File: src/rtl/writeback_reorder_buffer.sv
// rtl/writeback_reorder_buffer.sv - in-order writeback commit buffer
// Results complete out of order by tag and retire in allocation order, one per cycle.
module writeback_reorder_buffer #(
  parameter int WORD_WIDTH           = 32,
  parameter int REGISTER_INDEX_WIDTH = 5,
  parameter int NUM_ENTRIES          = 8,
  parameter int TAG_WIDTH            = 3
) (
  input  logic                            clk,
  input  logic                            reset,
  input  logic                            alloc_valid,
  input  logic [REGISTER_INDEX_WIDTH-1:0] alloc_dest_idx,
  output logic                            alloc_ready,
  output logic [TAG_WIDTH-1:0]            alloc_tag,
  input  logic                            complete_valid,
  input  logic [TAG_WIDTH-1:0]            complete_tag,
  input  logic [WORD_WIDTH-1:0]           complete_data,
  input  logic                            flush,
  output logic                            wb_write_enable,
  output logic [REGISTER_INDEX_WIDTH-1:0] wb_write_idx,
  output logic [WORD_WIDTH-1:0]           wb_write_data,
  output logic [TAG_WIDTH:0]              count,
  output logic                            empty,
  output logic                            full
);

  localparam logic [TAG_WIDTH:0] FULL_COUNT = (TAG_WIDTH+1)'(NUM_ENTRIES);

  logic [NUM_ENTRIES-1:0]          valid_q, valid_d;
  logic [NUM_ENTRIES-1:0]          done_q, done_d;
  logic [REGISTER_INDEX_WIDTH-1:0] dest_q [NUM_ENTRIES];
  logic [WORD_WIDTH-1:0]           data_q [NUM_ENTRIES];
  logic [TAG_WIDTH-1:0]            head_q, head_d;
  logic [TAG_WIDTH-1:0]            tail_q, tail_d;
  logic [TAG_WIDTH:0]              count_q, count_d;
  logic                            wb_we_q;
  logic [REGISTER_INDEX_WIDTH-1:0] wb_idx_q;
  logic [WORD_WIDTH-1:0]           wb_data_q;

  logic do_alloc, do_complete, do_commit;

  assign full        = (count_q == FULL_COUNT);
  assign empty       = (count_q == '0);
  assign count       = count_q;
  assign alloc_ready = !full;
  assign alloc_tag   = tail_q;

  assign do_alloc    = alloc_valid && !full;
  assign do_complete = complete_valid && valid_q[complete_tag] && !done_q[complete_tag];
  // Commit decision uses only registered state, so a completion lands one cycle before retiring.
  assign do_commit   = valid_q[head_q] && done_q[head_q];

  assign wb_write_enable = wb_we_q;
  assign wb_write_idx    = wb_idx_q;
  assign wb_write_data   = wb_data_q;

  always_comb begin
    valid_d = valid_q;
    done_d  = done_q;
    if (do_commit) begin
      valid_d[head_q] = 1'b0;
      done_d[head_q]  = 1'b0;
    end
    if (do_complete) begin
      done_d[complete_tag] = 1'b1;
    end
    if (do_alloc) begin
      valid_d[tail_q] = 1'b1;
      done_d[tail_q]  = 1'b0;
    end
    head_d  = do_commit ? head_q + TAG_WIDTH'(1) : head_q;
    tail_d  = do_alloc ? tail_q + TAG_WIDTH'(1) : tail_q;
    count_d = count_q + (TAG_WIDTH+1)'(do_alloc) - (TAG_WIDTH+1)'(do_commit);
  end

  always_ff @(posedge clk) begin
    if (reset || flush) begin
      valid_q <= '0;
      done_q  <= '0;
      head_q  <= '0;
      tail_q  <= '0;
      count_q <= '0;
      wb_we_q <= 1'b0;
      if (reset) begin
        wb_idx_q  <= '0;
        wb_data_q <= '0;
      end
    end else begin
      valid_q <= valid_d;
      done_q  <= done_d;
      head_q  <= head_d;
      tail_q  <= tail_d;
      count_q <= count_d;
      // Register 0 is hardwired zero: the entry retires but never writes.
      wb_we_q <= do_commit && (dest_q[head_q] != '0);
      if (do_commit) begin
        wb_idx_q  <= dest_q[head_q];
        wb_data_q <= data_q[head_q];
      end
      if (do_complete) begin
        data_q[complete_tag] <= complete_data;
      end
      if (do_alloc) begin
        dest_q[tail_q] <= alloc_dest_idx;
      end
    end
  end

endmodule

File: config.mk
export PLATFORM = asap7
export DESIGN_NAME = writeback_reorder_buffer
export DESIGN_NICKNAME = d
export VERILOG_FILES = /design/src/rtl/writeback_reorder_buffer.sv
export SDC_FILE = /design/constraint.sdc
export NUM_CORES = 1
export LEC_CHECK = 0
export ABC_CLOCK_PERIOD_IN_PS = 470
export BUFFER_PORTS_ARGS = -buffer_cell BUFx2_ASAP7_75t_R
export CAP_MARGIN = 20
export CORE_ASPECT_RATIO = 0.75
export CORE_MARGIN = 2
export CORE_UTILIZATION = 50
export CORNER = TC
export DETAILED_ROUTE_END_ITERATION = 16
export PLACE_DENSITY = 0.71
export SETUP_SLACK_MARGIN = 30.0
export SLEW_MARGIN = 20
export SYNTH_ARGS = -nofsm -noshare
export SYNTH_HDL_FRONTEND = slang
export SYNTH_SLANG_ARGS = --single-unit
File: constraint.sdc
# times in ps, capacitances in fF
create_clock -name clk -period 470 [get_ports clk]
set_input_delay 23.5 -clock clk [delete_from_list [all_inputs] [get_ports clk]]
set_output_delay 23.5 -clock clk [all_outputs]
set_load 0.5 [all_outputs]
# Word level (Yosys, flattened, before mapping)
# Memory sizes are Yosys's and may differ from the RTL's. A register that Yosys moved wholly into a read port is not among the register bits.
# Index checks and enable logic that the tools add are counted.
# word_totals
regBits	64
latch_bits	0
mem_bits_rw	296
mem_bits_ro	0
in_bits	45
word_cells	79
mem_count	2
# mem_list
memory	words	word_bits	read_ports	rd_ports_with_merged_regs	wr	line	rtl
data_q	8	32	1	1	1	32	logic [WORD_WIDTH-1:0] data_q [NUM_ENTRIES];
dest_q	8	5	1	1	1	31	logic [REGISTER_INDEX_WIDTH-1:0] dest_q [NUM_ENTRIES];
# op_classes
n_addsub	4
multipliers	0
div	0
n_lt_le_gt_ge	6
eq_ne	2
n_shift	0
n_mux	35
bitwise_logic	7
n_reduce_logical	15
# op_table
op	n
$mux 32	3
$mux 8	5
$and 8x8->8	3
$not 8->8	2
$or 8x8->8	2
$mux 5	3
$mux 1	13
$bmux 1 s3	4
$lt 3x4->1 const B	3
$mux 3	4
$demux 1 s3	3
$ge 3x1->1 const B	3
$logic_and 1x1->1	8
$add 3x1->3 const B	2
$reduce_bool 5->1	1
$add 4x1->4	1
$eq 4x4->1 const B	1
$logic_not 4->1	1
$sub 4x1->4	1
$logic_not 1->1	2
$ne 2x2->1 const B	1
$reduce_and 2->1	1
$reduce_bool 2->1	1
$logic_or 1x1->1	1

# Logic depth before layout (Yosys ltp)
# Gate-level depths: netlist (run 1).
# depth
word_depth	11
ltp_mapped	13

# Least setup slack after synthesis (run 1)
# Ideal clock, no wire load.
# synth_timing
kind	flip-flop to flip-flop
from	reg head_q[1]
to	reg count_q[2], in the netlist count[2]
setup_ps	17.3
arrival_time_ps	396.9
slack_ps	55.8
path_stages_with_launch	14
n_path_buf	3
period_less_slack_ps	414.2
cell_sequence	DFFHQNx1 BUFx2 NAND2x1 OA211x2 AO21x1 OA21x2 BUFx2 AND3x1 BUFx2 OAI21x1 FAx1 XNOR2x2 XNOR2x2 AND2x2
# synth_via
elab_chain_len	4
word_cells_on_any_way	6
classes_between	add/sub (1); mux (4); reduce/logical (1)
# synth_rtl
item	line	rtl
start: declaration	33	logic [TAG_WIDTH-1:0] head_q, head_d;
start signal: assignment	80	head_q <= '0;
start signal: assignment	91	head_q <= head_d;
$bmux 1 s3	51	assign do_commit = valid_q[head_q] && done_q[head_q];
$mux 1 (not written as such)	51	
$logic_and 1x1->1 *	51	
$sub 4x1->4 *	73	count_d = count_q + (TAG_WIDTH+1)'(do_alloc) - (TAG_WIDTH+1)'(do_commit);
end signal: assignment	93	count_q <= count_d;
end: declaration	35	logic [TAG_WIDTH:0] count_q, count_d;
# Every way passes the cells marked *; elsewhere a longest branch is shown, timed or not. The select of a mux whose other input is x is not followed.
# A chain may end at the register's enable or synchronous reset.

==> qor.csv, run 1 <==
metric;value;unit
rsz0062_at_grt;no;
antenna_cells;0;
placed_cell_area;246.3;um^2
synth_top_cell_by_area;DFFHQNx1;
ys.flop_type;DFFHQNx1;
irDropWorstVdd;3.300;mV
cts_buffers;20;
die_h;23.11;um
worst_slack;31.25;ps
setup_tns;0;ps
first_global_vias;14780;
drc;0;
syn_to_final_growth;9.019;%
drive_above_1_share;0.3679;
ys_warn_count;1;
slew_violations;0;
crit_type;reg2reg;
cts_tree;built;
crit_path_end;wb_write_data[10];
worst_pin_slew;288.9;ps
finalCriticalPeriod;438.7;ps
yosysUniqueCellTypes;32;
nets;2107;
dieArea;681.2;um^2
cp.required;551;ps
grt_util_all_layers;0.08303;
initial_core_util;0.5075;
core-area;479.7;um^2
rr_worst_depth;5;
gp_routability_congestion;0.5669;
wl_m3;2237;um
finalHoldViolations;0;
htree_levels;1;
m4_length;398;um
grt_pass1_wl;7608;um
grt_overflow;0;
syn-cell-area;243.5;um^2
hold_class;in2reg;
design_area;265.4;um^2
vias;16700;
rows;70;
m2Wirelength;2060;um
synthArstFlopShare;0;
insertion_delay;93;ps
power.leakage;259.9;nW
cts_root_buf;BUFx8;
slew_headroom;0.09722;
place_ws;58.75;ps
powerDensity;7822;nW/um^2
fin_skew;10.81;ps
yosys.cell_count.top_type;NAND2x1;
syn_avg_cell_area;0.1275;um^2
routed_wl;4811;um
drt_iter0_markers;340;
hp-start;complete_data[10];
cp-end-kind;flop;
fp.dieW;29.48;um
clkTransAtPathRegs;17;ps
power;2.076;mW
critPathArrivalTime;520;ps
crit-reg2reg-capture;wb_write_data[10];
reg2reg_slack;31;ps
path_max_fanout;123;
finalSetupViolations;0;
synth.yosys.seq_area_share;0.4348;
cts.sinks;363;
syn_inst;1910;
routed_via_density;7.423;
maxCapViolCount;0;
drtAntennaViolNets;0;
finalCritPeriodShare;0.9335;
max_freq;2.279;GHz
hpwlAfterDp;2896;um
io_buffers;92;
grt_max_degree;124;
wl_per_cell;2.138;um
highest_layer;M5;
synthTopCellsByCount;NAND2x1, DFFHQNx1, OA21x2, INVx1, OA211x2;
yosys.area.top_type_share;0.4348;
synth.area.top_cells;DFFHQNx1, NAND2x1, OA21x2;
synth-seq-cells;363;
status;finished, final reports clean;
cts_buffer_depth;3;
ios;93;
synth_nets;1956;
crit_path_start_kind;flop;
first_pass_iters;4;
-- stage by stage --
step / util / cells / hold WS (ps)
2_1_floorplan: - / 1910 / 31.70
3_3_place_gp: 0.5134 / 2062 / 59.87
3_5_place_dp: 0.5134 / 2062 / 60.16
4_1_cts: 0.5529 / 2247 / 0.2168
5_1_grt: 0.5533 / 2250 / 0.5360
6_report: 0.5533 / 2250 / 4.685
-- routing by layer --
metal | GRT usage | vias up
M1 | - | 6627
M2 | 0.2119 | 9131
M3 | 0.1625 | 831
M4 | 0.01521 | 113
M5 | 0.01317 | 0
M6 | 0 | 0
M7 | 0 | -
-- report_power, final --
| part | internal [mW] | leakage, nW | switching, mW |
|---|---|---|---|
| registers | 1.06 | 79.4 | 0.0660 |
| logic | 0.197 | 169 | 0.111 |
| clock network | 0.327 | 11.7 | 0.317 |
-- sequential cells by signal, indices dropped and copies added (netlist names), named ones only --
name,cells
count,4
head_q,3
wb_write_enable,1
data_q,256
wb_write_idx,5
wb_write_data,32
alloc_tag,3
valid_q,8
dest_q,40
done_q,8
-- placed cells by master (no fill, tap or decap), types with 24 or more instances in the layout --
cell type / netlist / final
NOR2x1: 66 / 66
BUFx2: 101 / 250
OA21x2: 262 / 262
OA211x2: 155 / 155
DFFHQNx1: 363 / 361
AO21x1: 83 / 83
INVx1: 210 / 209
AO32x1: 24 / 24
OR3x1: 90 / 90
NAND2x1: 400 / 400
-- worst max-delay path, stage by stage (launching register included) --
cell and delay, ps:
DFFHQNx3 104, BUFx10 55, OA211x2 104, OR3x1 32
AND4x1 20, AO21x1 21
-- logic make-up (layout without fill, tap and decap cells) --
| family | after synthesis | in the layout | synth area share |
|---|---|---|---|
| buf+inv | 357 | 521 | 0.08965 |
| fa+ha+maj | 1 | 1 | 0.0008384 |
| simple gates | 633 | 633 | 0.2316 |
| flops | 363 | 363 | 0.4348 |
| compound gates | 551 | 551 | 0.2398 |
| xor+xnor | 5 | 5 | 0.003294 |
-- worst min path at each step --
stage	slack (ps)	to	cells past startpoint
floorplan	32	dest_q[2][4]	1
global placement	60	valid_q[6]	1
finish	5	data_q[5][10]	4
CTS	0.2	data_q[5][17]	4
detailed placement	60	valid_q[6]	1
global route	0.5	data_q[5][10]	4
-- layout make-up --
| class | instances | area [um^2] |
|---|---|---|
| fill | 2459 | 214.3 |
| timing repair buffer | 273 | 21.24 |
| clock inverter | 3 | 0.5540 |
| tap | 176 | 5.132 |
| sequential | 363 | 105.9 |
| clock buffer | 32 | 7.421 |
| inverter | 213 | 9.375 |
| multi-input combinational | 1190 | 115.8 |
-- timing repair --
| item | in CTS | in global routing |
|---|---|---|
| setup buffers | 0 | 0 |
| endpoints found under the hold margin | 306 | 6 |
| gates resized for setup | 0 | 0 |
| hold buffers | 150 | 3 |
No activity file was read; power rests on OpenSTA's default activity.
==> inputs of run 2 (changes only) <==
CORE_UTILIZATION = 40   (was 50)
PLACE_DENSITY = 0.6   (was 0.71)
==> run 2 against run 1 <==
Against the previous run: combinational power barely moved; critical path type unchanged; worst setup slack improved by 15 ps; sequential cell count did not move; first-iteration DRC count fell by 3.8%.
==> qor.csv, run 2 (synthesis gave the netlist of run 1 again) <==
metric;value;unit;change
status;finished, final reports clean;;
syn_to_final_growth;9.109;%;about the same
clkTransAtPathRegs;17;ps;about the same
drive_above_1_share;0.3673;;-0.0006101
finalHoldViolations;0;;unchanged
die_h;25.37;um;+9.8%
slew_violations;0;;unchanged
vias;16540;;-0.96%
routed_via_density;7.293;;-1.7%
setup_tns;0;ps;unchanged
fin_util;0.4441;;-0.1093
comb_power_share;0.149;;about the same
fin_skew;10.56;ps;-0.2494 ps
crit-reg2reg-capture;data_q[7][14];;
crit_type;reg2reg;;
cp.required;548;ps;-3 ps
wl_per_cell;2.194;um;+2.6%
hold_buffers;154;;+2.7%
crit_chain;AND2x2, AO21x1, AND3x1, OR5x1, OR4x1, BUFx6f, NAND2x1, OA21x2, BUFx2;;
cts_root_buf;BUFx8;;
power;2.065;mW;-0.53%
timing.hold.ws;2.916;ps;-1.769 ps
cts_setup_buffers;0;;unchanged
cts.repair.resized;0;;unchanged
slew_headroom;0.2014;;+0.1042
gp_routability_congestion;0.5595;;-1.3%
grt_util_all_layers;0.07093;;-0.01210
htree_levels;1;;unchanged
hold_class;in2reg;;
powerDensity;7774;nW/um^2;-0.61%
fillers;2964;;+21%
power.share.clock;0.307;;-0.003
core-area;598.2;um^2;+25%
rows;78;;+11%
cp.depth;9;;+4
fp.dieW;32.49;um;+10%
hpwlAfterDp;3053;um;+5.4%
finalCriticalPeriod;424.2;ps;-14.54 ps
grt_pass1_wl;7747;um;+1.8%
drt_iter0_markers;327;;-3.8%
p_sw_frac;0.2378;;about the same
cell_internal_pwr;1.574;mW;-0.55%
initial_core_util;0.4070;;-0.1005
drtAntennaViolNets;0;;unchanged
cts.sinks;363;;unchanged
critPathBufInv;2;;+1
path_max_fanout;32;;-74%
finalSetupViolations;0;;unchanged
r2r-start;valid_q[5];;
crit_start;valid_q[5];;
cts_tree;built;;
nets;2107;;unchanged
insertion_delay;94;ps;about the same
antenna_cells;0;;unchanged
top_register;data_q;;
cts_buffers;20;;unchanged
worst_slack;45.79;ps;+14.54 ps
worst_pin_slew;255.5;ps;-33.35 ps
largest_reg_flops;256;;unchanged
ios;93;;unchanged
finalCritPeriodShare;0.9026;;-0.03093
place_ws;59.38;ps;+0.6302 ps
cp-end-kind;flop;;
dieArea;824.0;um^2;+21%
final_cell_mix;NAND2x1, DFFHQNx1, OA21x2;;
critPathSlowestCell;OR5x1;;
max_freq;2.357;GHz;+3.4%
io_buffers;92;;unchanged
routed_wl;4976;um;+3.4%
layout_commonest_cell;NAND2x1;;
power.leakage;259.2;nW;-0.28%
grt_max_degree;144;;+16%
maxCapViolCount;0;;unchanged
rr_worst_depth;9;;+4
drc;0;;unchanged
rsz0062_at_grt;no;;
grt_overflow;0;;unchanged
critPathArrivalTime;503;ps;-17 ps
first_pass_iters;4;;unchanged
crit_path_start_kind;flop;;
cp_top_family;simple AND/OR/NAND/NOR gates;;
cts_buffer_depth;3;;unchanged
first_global_vias;14770;;-0.041%
max_stage_delay;79;ps;-25 ps
seqPwrFrac;0.544;;+0.003
power_switching;0.4910;mW;-0.48%
irDropWorstVdd;3.211;mV;-2.7%
crit_path_end;data_q[7][14];;
reg2reg_slack;46;ps;+15 ps
==> run 2: cell types whose count changed in the layout (fill, tap and decap cells not counted), sizes merged <==
cell | previous run | this run
INV | 215 | 216
BUF | 305 | 302
==> run 2: worst reg2reg max path, stage delays in order (launching register included) <==
cell and delay, ps:
DFFHQNx1 65, AND2x2 30, AO21x1 22, AND3x1 17, OR5x1 79, OR4x1 78
BUFx6f 46, NAND2x1 34, OA21x2 24, BUFx2 17
==> run 2: metal layers <==
metal / part of all wire / routed length [um] / up-vias / global-route usage
M1: - / - / 6625 / -
M2: 0.44 / 2203 / 9115 / 0.1820
M3: 0.46 / 2279 / 690 / 0.1361
M4: 0.071 / 353 / 111 / 0.01453
M5: 0.028 / 140 / 0 / 0.01275
M6: 0 / 0 / 0 / 0
M7: 0 / 0 / - / 0
==> run 2: power by group through the flow <==
| stage | Clock (mW) | Combinational [mW] | Sequential (mW) |
|---|---|---|---|
| after global placement | 0 | 0.272 | 1.15 |
| after floorplan | 0 | 0.244 | 1.15 |
| after CTS | 0.643 | 0.308 | 1.13 |
| after detailed placement | 0 | 0.275 | 1.16 |
| after global routing | 0.667 | 0.325 | 1.13 |
| final | 0.633 | 0.307 | 1.12 |
==> run 2: area by class of cell <==
cell class              instances  area (um^2)  area share
flip-flops and latches        363        105.9      0.3987
clock buffers                  29        7.115     0.02679
repair buffers                273        21.11     0.07948
clock inverters                 4       0.6269    0.002360
inverters                     213        9.375     0.03529
multi-input cells            1190        115.8      0.4359
well taps                     196        5.715     0.02152
==> run 2: how the worst min path moves through the flow <==
| stage | startpoint | to | slack, ps | cells past startpoint |
|---|---|---|---|---|
| floorplan | alloc_dest_idx[4] | dest_q[2][4] | 32 | 1 |
| global placement | valid_q[6] | valid_q[6] | 61 | 1 |
| detailed placement | valid_q[6] | valid_q[6] | 60 | 1 |
| CTS | complete_tag[0] | done_q[7] | 0.1 | 5 |
| global route | complete_data[7] | data_q[0][7] | 3 | 4 |
| finish | complete_data[7] | data_q[0][7] | 3 | 4 |
==> run 2: through the flow <==
stage / instance area, um^2 / std cells
after floorplan: 243.5 / 1910
after global placement: 246.7 / 2081
after detailed placement: 246.7 / 2081
after CTS: 265.6 / 2268
after global routing: 265.6 / 2268
final: 265.6 / 2268
